$ cat src/rtl/coin_key_filter.sv
// Coin key front end: sync + debounce two active-low keys, one pulse per press.
// Latency: pulse appears CNT_MAX+4 edges after the first raw low sample.
// Backpressure: none; pulses are fire-and-forget, half has priority over one.
module coin_key_filter #(
  parameter int CNT_MAX = 999_999,
  parameter int CNT_W   = 20
) (
  input  logic       sys_clk,
  input  logic       sys_rst,
  input  logic       key_half,
  input  logic       key_one,
  output logic       po_money_half,
  output logic       po_money_one,
  output logic [7:0] po_coin_sum
);

  localparam logic [1:0] IDLE         = 2'd0;
  localparam logic [1:0] PRESS_FILT   = 2'd1;
  localparam logic [1:0] HELD         = 2'd2;
  localparam logic [1:0] RELEASE_FILT = 2'd3;

  localparam logic [CNT_W-1:0] CNT_LAST = CNT_W'(CNT_MAX);
  localparam logic [CNT_W-1:0] CNT_ONE  = CNT_W'(1);

  // Channel 0 is the half-unit key, channel 1 the one-unit key.
  logic [1:0] key_raw;
  logic [1:0] pend_set;

  assign key_raw = {key_one, key_half};

  for (genvar c = 0; c < 2; c++) begin : g_chan
    logic             sync1_q;
    logic             ks_q;
    logic [1:0]       state_q, state_d;
    logic [CNT_W-1:0] cnt_q, cnt_d;
    logic             accept;

    // Two-flop synchroniser; idles high like an unpressed key.
    always_ff @(posedge sys_clk) begin
      if (sys_rst) begin
        sync1_q <= 1'b1;
        ks_q    <= 1'b1;
      end else begin
        sync1_q <= key_raw[c];
        ks_q    <= sync1_q;
      end
    end

    // Debounce FSM: a level must hold CNT_MAX+2 samples to be believed.
    always_comb begin
      state_d = state_q;
      cnt_d   = cnt_q;
      accept  = 1'b0;
      case (state_q)
        IDLE: begin
          if (!ks_q) begin
            state_d = PRESS_FILT;
            cnt_d   = '0;
          end
        end
        PRESS_FILT: begin
          if (ks_q) begin
            state_d = IDLE;
          end else if (cnt_q == CNT_LAST) begin
            state_d = HELD;
            accept  = 1'b1;
          end else begin
            cnt_d = cnt_q + CNT_ONE;
          end
        end
        HELD: begin
          if (ks_q) begin
            state_d = RELEASE_FILT;
            cnt_d   = '0;
          end
        end
        RELEASE_FILT: begin
          if (!ks_q) begin
            state_d = HELD;
          end else if (cnt_q == CNT_LAST) begin
            state_d = IDLE;
          end else begin
            cnt_d = cnt_q + CNT_ONE;
          end
        end
        default: state_d = IDLE;
      endcase
    end

    // Debounce state and counter registers.
    always_ff @(posedge sys_clk) begin
      if (sys_rst) begin
        state_q <= IDLE;
        cnt_q   <= '0;
      end else begin
        state_q <= state_d;
        cnt_q   <= cnt_d;
      end
    end

    assign pend_set[c] = accept;
  end

  logic [1:0] pend_q, pend_d;
  logic       half_q, half_d;
  logic       one_q, one_d;
  logic [7:0] sum_q, sum_d;

  // Arbiter: drain one pending coin per cycle, half first; a new set wins over a clear.
  always_comb begin
    pend_d = pend_q;
    half_d = 1'b0;
    one_d  = 1'b0;
    sum_d  = sum_q;
    if (pend_q[0]) begin
      half_d    = 1'b1;
      pend_d[0] = 1'b0;
      sum_d     = sum_q + 8'd1;
    end else if (pend_q[1]) begin
      one_d     = 1'b1;
      pend_d[1] = 1'b0;
      sum_d     = sum_q + 8'd2;
    end
    pend_d = pend_d | pend_set;
  end

  // Pending flags, output pulses and running total (wraps naturally at 256).
  always_ff @(posedge sys_clk) begin
    if (sys_rst) begin
      pend_q <= '0;
      half_q <= 1'b0;
      one_q  <= 1'b0;
      sum_q  <= '0;
    end else begin
      pend_q <= pend_d;
      half_q <= half_d;
      one_q  <= one_d;
      sum_q  <= sum_d;
    end
  end

  assign po_money_half = half_q;
  assign po_money_one  = one_q;
  assign po_coin_sum   = sum_q;

endmodule

$ cat config.mk
export PLATFORM = asap7
export DESIGN_NAME = coin_key_filter
export DESIGN_NICKNAME = d
export VERILOG_FILES = /design/src/rtl/coin_key_filter.sv
export SDC_FILE = /design/constraint.sdc
export NUM_CORES = 1
export LEC_CHECK = 0
export ABC_AREA = 0
export BUFFER_PORTS_ARGS = -buffer_cell BUFx3_ASAP7_75t_R
export CORE_MARGIN = 1
export CORE_UTILIZATION = 65
export CORNER = TC
export CTS_BUF_LIST = BUFx16f_ASAP7_75t_R
export DETAILED_ROUTE_END_ITERATION = 10
export GPL_TIMING_DRIVEN = 0
export HOLD_SLACK_MARGIN = 10.0
export PLACE_DENSITY_LB_ADDON = 0.05
export SETUP_SLACK_MARGIN = 10.0
export SKIP_LAST_GASP = 1
export SLEW_MARGIN = 30
export SYNTH_ARGS = -nofsm -noshare
export SYNTH_HDL_FRONTEND = slang
export SYNTH_SLANG_ARGS = --single-unit
$ cat constraint.sdc
# times in ps, capacitances in fF
create_clock -name sys_clk -period 610 [get_ports sys_clk]
set_input_delay 30.5 -clock sys_clk [delete_from_list [all_inputs] [get_ports sys_clk]]
set_output_delay 30.5 -clock sys_clk [all_outputs]
set_load 1 [all_outputs]
==> results of run 1 <==
==> final timing paths <==
kind | cells past startpoint | slack, ps | to | start
max reg2reg | 5 | 284 | g_chan[0].cnt_q[14] | g_chan[0].cnt_q[0]
min reg2reg | 1 | 45 | g_chan[1].ks_q | g_chan[1].sync1_q
max | 5 | 284 | g_chan[0].cnt_q[14] | g_chan[0].cnt_q[0]
min | 2 | 16 | po_money_half | sys_rst
==> cells in the mapped netlist <==
cell | number | area, um^2
AND2x2 | 15 | 1.31
AND3x1 | 34 | 2.97
AND3x2 | 1 | 0.102
AND4x1 | 2 | 0.204
AO211x2 | 1 | 0.233
AO21x1 | 13 | 1.14
AO221x1 | 1 | 0.146
AO32x1 | 1 | 0.117
AOI21x1 | 4 | 0.467
BUFx2 | 5 | 0.365
BUFx3 | 1 | 0.0875
DFFHQNx1 | 60 | 17.5
INVx1 | 33 | 1.44
NAND2x1 | 31 | 2.71
NAND3x1 | 2 | 0.321
NOR2x1 | 8 | 0.700
NOR3x1 | 1 | 0.160
OA211x2 | 4 | 0.467
OA31x2 | 2 | 0.437
OAI21x1 | 10 | 1.17
OAI22x1 | 1 | 0.146
OR2x2 | 13 | 1.14
OR3x1 | 16 | 1.40
OR4x1 | 13 | 1.33
OR4x2 | 2 | 0.233
OR5x1 | 10 | 1.17
XNOR2x2 | 5 | 0.802
XOR2x2 | 9 | 1.44
==> registers in the layout, summed over array words and instances (netlist names) <==
| register | cells |
|---|---|
| g_chan.state_q | 4 |
| po_coin_sum | 8 |
| g_chan.ks_q | 2 |
| po_money_half | 1 |
| po_money_one | 1 |
| g_chan.cnt_q | 40 |
| g_chan.sync1_q | 2 |
| pend_q | 2 |
==> cell families (layout without fill, tap and decap cells) <==
kind of cell | count (synthesis) | in the layout
AND/OR/NAND/NOR | 148 | 148
flip-flops | 60 | 60
buffers and inverters | 39 | 69
AO/OA/AOI/OAI | 37 | 37
XOR/XNOR | 14 | 14
==> timing repair <==
action                     4_1_cts  5_1_grt
hold buffers                     2        0
setup endpoints to repair        0        0
hold endpoints to repair         2        0
==> through the flow <==
step           power (mW)  utilization [%]  cells
5_1_grt             0.300             78.4    384
6_report            0.294             78.4    384
4_1_cts             0.295             78.4    384
2_1_floorplan       0.127                -    298
3_3_place_gp        0.128             72.1    366
3_5_place_dp        0.128             72.1    366
==> metal layers <==
layer / GRT usage (%) / vias up / wire, um / part of all wire, %
M7: 0 / - / 0 / 0
M6: 0 / 0 / 0 / 0
M5: 3.71 / 0 / 16 / 2.7
M4: 2.22 / 21 / 36 / 6.1
M3: 14.9 / 98 / 287 / 48
M2: 18.3 / 1417 / 253 / 43
M1: - / 1075 / - / -
==> power by group through the flow <==
stage | combinational (mW) | sequential (mW) | clock (mW)
2_1_floorplan | 0.00518 | 0.122 | 0
3_3_place_gp | 0.00625 | 0.122 | 0
3_5_place_dp | 0.00630 | 0.122 | 0
4_1_cts | 0.00655 | 0.119 | 0.169
5_1_grt | 0.00687 | 0.119 | 0.174
6_report | 0.00652 | 0.119 | 0.169
==> final cells by class <==
type                    count  area (um^2)
well taps                  56         1.63
plain buffers               6        0.452
fillers                   292         12.7
flip-flops and latches     60         17.5
clock buffers              10         3.21
clock inverters             6        0.335
multi-input cells         199         20.3
repair buffers             14         1.20
inverters                  33         1.44
==> impl_metrics.yaml, run 1 <==
power_and_ir_drop:
  internal_power_uw: 235
  clock_power_share_pct: 57.3
  swShare_pct: 20.1
  power.leakage_nw: 43.7
  power_frac_comb_pct: 2.2
  powerDensity_nw_per_um2: 6390
  sequentialPowerShare_pct: 40.5
  power.switching_uw: 59.1
  ir_drop_v: 0.00254
worst_setup_path:
  worst-path-max-fanout: 6
  worst-path-buf-inv: 0
  critPathMostFrequentCell: "OR4x2"
  crit_arrival_ps: 359
  crit_type: "reg2reg"
  cp-end-kind: "flop"
  cp_cell_sequence: "OR4x2, OR5x1, OR4x2, XOR2x2, AND2x2"
  startpoint_type: "flop"
  critPathRequiredTime_ps: 643
  slowest_stage: "OR5x1"
  cp_top_family: "simple AND/OR/NAND/NOR gates"
  max_stage_delay_ps: 67
cts:
  cts.sinks: 60
  cts_max_level: 3
  clk_latency_ps: 47
  clk_pin_slew_worst_paths_ps: 10
  clockBufferDepth: 2
  cts-root-buf: "BUFx16f"
  cts-buffers-inserted: 9
  ctsResizeCount: 0
  postCtsSetupBuffers: 0
  cts_tree: "built"
synth:
  synth_comb_area_leader: "simple AND/OR/NAND/NOR gates"
  seq_area_frac_synth_pct: 44.1
  synthSimpleGateAreaFrac_pct: 34.6
  netlist_area_um2: 39.7
  synthesis.nets: 302
  syn_inst: 298
  ys_ff_latch: 60
  synth_cell_type_count: 28
  yosys_warnings: 1
  synth-compound-area-share_pct: 10.9
  synth_fa_ha_area_share_pct: 0
  syn_area_per_cell_um2: 0.133
  synth-xor-area-share_pct: 5.66
run:
  max_cap_violations: 0
placement:
  gp_congestion: 0.513
  place_ws_ps: 285
  dp_hpwl_um: 408
  place_area_um2: 42.4
  numPortBuffers: 12
drt:
  post_drt_wl_per_cell_um: 1.55
  drtIter0Drc: 37
  drtAntennaViolNets: 0
  route.vias.total: 2611
  viasPerCell: 6.80
  dr.pass1.iters: 3
  routed_wl_um: 594
  drcViolationCount: 0
timing:
  setup_viol: 0
  finalSetupTns_ps: 0
  finClkSkew_ps: 4.48
  finalMaxSlewViolations: 0
  fmax_mhz: 3070
  holdWs_ps: 16.2
  grt_setup_unrepaired: "false"
  hold_viol_final: 0
  relSlewSlack_pct: 75.8
  fin_crit_sh_pct: 53.4
  tightestPinTransition_ps: 77.6
  setup_ws_ps: 284
  layout_min_cycle_time_ps: 326
die:
  die_height_um: 9.82
  die-area_um2: 96.3
  pin_count: 14
  rows: 28
  die_w_um: 9.82
  initial_core_util_pct: 67.5
  coreArea_um2: 58.8
final_layout:
  final_area_um2: 46.1
  areaGrowthSynthToFinish_pct: 16.0
  antennaDiodeCount: 0
  final_common_cell: "DFFHQNx1"
  layout-drive-gt1-share_pct: 26.5
  nets: 327
  final_cell_mix: "DFFHQNx1, INVx1, AND3x1"
global_routing:
  grt_pass1_wl_mm: 1.01
  grt_pass1_vias: 2389
  grtUsageTotal_pct: 7.99
  overflow: 0
  grt_max_degree: 11
worst_hold_path:
  holdCritPathClass: "in2reg"
run_status:
  status: "finished clean"
(Power assumes the default switching activity.)
==> inputs of run 2 (changes only) <==
--- a/config.mk
+++ b/config.mk
@@ -8,7 +8,7 @@
 export ABC_AREA = 0
 export BUFFER_PORTS_ARGS = -buffer_cell BUFx3_ASAP7_75t_R
 export CORE_MARGIN = 1
-export CORE_UTILIZATION = 65
+export CORE_UTILIZATION = 55
 export CORNER = TC
 export CTS_BUF_LIST = BUFx16f_ASAP7_75t_R
 export DETAILED_ROUTE_END_ITERATION = 10
==> constraint.sdc (replaced) <==
# times in ps, capacitances in fF
create_clock -name sys_clk -period 290 [get_ports sys_clk]
set_input_delay 14.5 -clock sys_clk [delete_from_list [all_inputs] [get_ports sys_clk]]
set_output_delay 14.5 -clock sys_clk [all_outputs]
set_load 1 [all_outputs]
==> run 2 against run 1 <==
Net effect:
- the run now ends with negative setup slack unresolved
- register-to-register slack got worse by 290 ps
- sequential power rose by 110%
- critical path type unchanged
- critical endpoint unchanged
- global-route usage fell by 0.91 points
- worst hold slack got worse by 0.64 ps
==> impl_metrics.yaml, run 2 (same netlist as run 1, synthesis figures left out) <==
run_status:
  violations: "negative setup slack"
  status: "finished with violations"
power_and_ir_drop:
  power_uw: 590
  powerDensity_nw_per_um2: 12200
  ir_drop_v: 0.00534
  power.leakage_nw: 47.9
placement:
  dp_hpwl_um: 402
  numPortBuffers: 12
  dpl.cell_count: 372
  place_area_um2: 42.8
  place_ws_ps: -32.9
  gp_congestion: 0.510
worst_setup_path:
  reg2reg_slack_ps: -5
  max_stage_delay_ps: 61
  crit_type: "reg2reg"
  critPathRequiredTime_ps: 322
  rr_startpoint: "g_chan[0].cnt_q[1]"
  critPathMostFrequentCell: "OR4x2"
  cp_cell_sequence: "OR4x2, OR5x1, OR4x2, XOR2x2, AND2x2"
  reg2reg_depth: 5
  slowest_stage: "OR4x2"
  startpoint_type: "flop"
  worst-path-max-fanout: 6
  crit_arrival_ps: 327
  rr_endpoint: "g_chan[0].cnt_q[14]"
  cp-end-kind: "flop"
timing:
  fmax_mhz: 3390
  layout_min_cycle_time_ps: 295
  finalSetupTns_ps: -11.8
  tightestPinTransition_ps: 78.7
  fin_crit_sh_pct: 102
  setup_viol: 5
  finClkSkew_ps: 3.64
  hold_viol_final: 0
  relSlewSlack_pct: 75.4
  grt_setup_unrepaired: "true"
  finalMaxSlewViolations: 0
  holdWs_ps: 15.6
  setup_ws_ps: -5.14
die:
  die-area_um2: 110
  die_height_um: 10.5
  initial_core_util_pct: 56.3
  rows: 31
  coreArea_um2: 70.5
  die_w_um: 10.5
  pin_count: 14
run:
  max_cap_violations: 0
global_routing:
  grt_pass1_vias: 2363
  grtUsageTotal_pct: 7.08
  overflow: 0
  grt_pass1_wl_mm: 1.02
  grt_max_degree: 11
drt:
  drtIter0Drc: 64
  dr.pass1.iters: 3
  drcViolationCount: 0
  route.vias.total: 2652
  routed_wl_um: 617
  post_drt_wl_per_cell_um: 1.50
  viasPerCell: 6.45
  drtAntennaViolNets: 0
cts:
  cts_tree: "built"
  cts.sinks: 60
  cts-root-buf: "BUFx16f"
  cts_max_level: 3
  cts-buffers-inserted: 9
  clk_latency_ps: 46
  clk_pin_slew_worst_paths_ps: 9
  clockBufferDepth: 2
final_layout:
  nets: 349
  antennaDiodeCount: 0
  final_area_um2: 48.3
  final_common_cell: "DFFHQNx1"
  largest_reg_flops: 40
  final_cell_mix: "DFFHQNx1, INVx1, AND3x1"
  layout-drive-gt1-share_pct: 30.9
  utilization_pct: 68.5
  largest_register: "g_chan.cnt_q"
  areaGrowthSynthToFinish_pct: 21.7
  layout.cells.non_filler: 411
worst_hold_path:
  holdPathEnd: "po_money_half"
  hp-start: "sys_rst"
  hold_depth: 3
  holdCritPathClass: "in2reg"
run 2: cell types whose count changed in the layout (fill, tap and decap cells not counted), sizes merged:
cell / change
BUF: +20
OA31: +1
run 2: cell type report:
class	instances	area [um^2]
sequential	60	17.5
timing repair buffer	35	3.16
inverter	33	1.44
clock inverter	6	0.306
tap	62	1.81
clock buffer	9	2.89
buffer	6	0.525
fill	371	22.2
multi-input combinational	200	20.7
run 2: report_power, final:
part / internal (mW) / leakage [nW] / total [mW] / switching, mW
sequential: 0.250 / 13.1 / 0.251 / 0.00103
clock: 0.216 / 4.83 / 0.323 / 0.107
combinational: 0.00708 / 29.9 / 0.0166 / 0.00953
run 2: how the worst max path moves through the flow:
stage               cells past startpoint  slack, ps                   to                from
floorplan                               5        -19  g_chan[0].cnt_q[14]  g_chan[0].cnt_q[0]
global placement                        5        -34  g_chan[0].cnt_q[14]  g_chan[0].cnt_q[0]
detailed placement                      5        -33  g_chan[0].cnt_q[14]  g_chan[0].cnt_q[0]
CTS                                     5         -9  g_chan[0].cnt_q[14]  g_chan[0].cnt_q[1]
global route                            5        -13  g_chan[0].cnt_q[14]  g_chan[0].cnt_q[1]
finish                                  5         -5  g_chan[0].cnt_q[14]  g_chan[0].cnt_q[1]
run 2: what timing repair did:
item,in CTS,in global routing
pin swaps,9,14
hold buffers,4,1
gates cloned,1,1
endpoints found under the setup margin,20,30
resized for setup,0,4
setup buffers,9,8
hold endpoints to repair,4,1
run 2: metal layers:
layer  vias up  GRT usage, %  wire length, um
M5           0          2.49               12
M4          13          2.46               42
M2        1435          17.1              277
M3          84          12.7              284
M1        1120             -                -
M7           -             0                0
M6           0             0                0
run 2: worst max-delay path, delay by kind of cell (launching register included):
kind          cells  cell delay [ps]
flops             1               58
simple gates      4              184
xor+xnor          1               38
==> inputs of run 3 (changes only) <==
--- a/config.mk
+++ b/config.mk
@@ -7,7 +7,7 @@
 export LEC_CHECK = 0
 export ABC_AREA = 0
 export BUFFER_PORTS_ARGS = -buffer_cell BUFx3_ASAP7_75t_R
-export CORE_MARGIN = 1
+export CORE_ASPECT_RATIO = 0.8
 export CORE_UTILIZATION = 55
 export CORNER = TC
 export CTS_BUF_LIST = BUFx16f_ASAP7_75t_R
==> run 3 against run 2 <==
Net effect:
- the run still ends with negative setup slack unresolved
- worst setup slack worse by 5.4 ps
- total power up 5.9%
- clock skew up 0.21 ps
- core utilization up 2.2 points
- via count up 5.0%
- sequential cell count unchanged
- global-route usage up 0.41 points
==> impl_metrics.yaml, run 3 (same netlist as run 1, synthesis figures left out) <==
run_status:
  status: "finished with violations"
  violations: "negative setup slack"
placement:
  place_area_um2: 42.5
  gp_congestion: 0.536
  numPortBuffers: 12
  dp_hpwl_um: 425
  dpl.cell_count: 364
timing:
  grt_setup_unrepaired: "true"
  finClkSkew_ps: 3.85
  relSlewSlack_pct: 75.6
  layout_min_cycle_time_ps: 301
  fmax_mhz: 3330
  tightestPinTransition_ps: 78.0
  setup_viol: 6
  fin_crit_sh_pct: 104
  setup_ws_ps: -10.5
  hold_viol_final: 0
  finalMaxSlewViolations: 0
worst_hold_path:
  holdCritPathClass: "in2reg"
  hold_depth: 3
drt:
  dr.pass1.iters: 2
  route.vias.total: 2785
  post_drt_wl_per_cell_um: 1.62
  routed_wl_um: 662
  viasPerCell: 6.83
  drcViolationCount: 0
  drtAntennaViolNets: 0
  drtIter0Drc: 73
cts:
  cts-root-buf: "BUFx16f"
  clk_latency_ps: 47
  cts_max_level: 3
  clk_pin_slew_worst_paths_ps: 10
  cts.sinks: 60
  clockBufferDepth: 2
  cts-buffers-inserted: 9
  cts_tree: "built"
worst_setup_path:
  startpoint_type: "flop"
  crit_type: "reg2reg"
  worst-path-max-fanout: 6
  reg2reg_depth: 5
  crit_arrival_ps: 336
  critPathRequiredTime_ps: 325
  cp-end-kind: "flop"
  reg2reg_slack_ps: -11
power_and_ir_drop:
  powerDensity_nw_per_um2: 12800
  ir_drop_v: 0.00677
  power.leakage_nw: 49.2
final_layout:
  antennaDiodeCount: 0
  final_common_cell: "DFFHQNx1"
  layout.cells.non_filler: 408
  largest_reg_flops: 40
  final_cell_mix: "DFFHQNx1, AND3x1, INVx1, BUFx3, NAND2x1"
  largest_register: "g_chan.cnt_q"
  layout-drive-gt1-share_pct: 32.8
  areaGrowthSynthToFinish_pct: 22.8
  nets: 353
  final.fill_count: 367
  final_area_um2: 48.7
global_routing:
  grt_pass1_wl_mm: 1.06
  grt_pass1_vias: 2443
  overflow: 0
  grt_max_degree: 11
  grtUsageTotal_pct: 7.48
die:
  pin_count: 14
  initial_core_util_pct: 57.6
  die_w_um: 11.5
  die-area_um2: 110
  coreArea_um2: 68.9
  rows: 27
  die_height_um: 9.60
run:
  max_cap_violations: 0
run 3: changes by cell type in the layout (fill, tap and decap cells not counted), sizes merged:
cell / before / now
BUF: 50 / 55
run 3: stage by stage:
stage / util [%] / setup TNS (ps) / worst slack [ps] / hold slack, ps / total power [mW]
finish: 70.8 / -14.3 / -10.5 / 14.9 / 0.625
global route: 70.8 / -48.5 / -14.6 / 17.4 / 0.636
CTS: 69.2 / -15.6 / -11.1 / 16.2 / 0.627
detailed placement: 61.7 / -193 / -38.3 / 39.8 / 0.270
global placement: 61.7 / -158 / -33.9 / 39.5 / 0.270
floorplan: - / -46.6 / -19.5 / 24.6 / 0.267
run 3: worst paths after layout:
check,start,end
min,sys_rst,po_money_half
max,g_chan[0].cnt_q[0],g_chan[0].cnt_q[14]
min reg2reg,g_chan[0].sync1_q,g_chan[0].ks_q
max reg2reg,g_chan[0].cnt_q[0],g_chan[0].cnt_q[14]
run 3: metal layers:
| layer | track usage, % | share of wire [%] | vias up | wire, um |
|---|---|---|---|---|
| M7 | 0 | 0 | - | 0 |
| M6 | 0 | 0 | 0 | 0 |
| M5 | 2.12 | 1.4 | 0 | 9 |
| M4 | 2.80 | 8.9 | 11 | 59 |
| M3 | 14.0 | 45 | 147 | 295 |
| M2 | 17.7 | 45 | 1498 | 297 |
| M1 | - | - | 1129 | - |
run 3: repair_timing:
item	4_1_cts	5_1_grt
hold buffers	5	0
gates resized for setup	1	2
pin swaps	8	15
setup buffers	12	9
hold endpoints to repair	4	0
gates cloned	1	1
endpoints found under the setup margin	20	25
run 3: where the power goes:
part           internal (mW)  switching, mW
clock network          0.241          0.117
logic                0.00719        0.00969
registers              0.249        0.00105
total                  0.497          0.128
run 3: cell type report:
type / instances / area [um^2] / share of cell area [%]
Inverter: 33 / 1.44 / 2.96
Clock inverter: 6 / 0.365 / 0.748
Multi-Input combinational cell: 200 / 20.7 / 42.4
Clock buffer: 10 / 3.21 / 6.58
Sequential cell: 60 / 17.5 / 35.9
Buffer: 6 / 0.525 / 1.08
Tap cell: 54 / 1.57 / 3.23
Timing Repair Buffer: 39 / 3.46 / 7.09
run 3: critical path, cell delays in order, from the launching register on:
cell	delay, ps
DFFHQNx1	52
OR4x2	51
OR5x1	63
OR4x2	63
XOR2x2	38
AND2x2	19
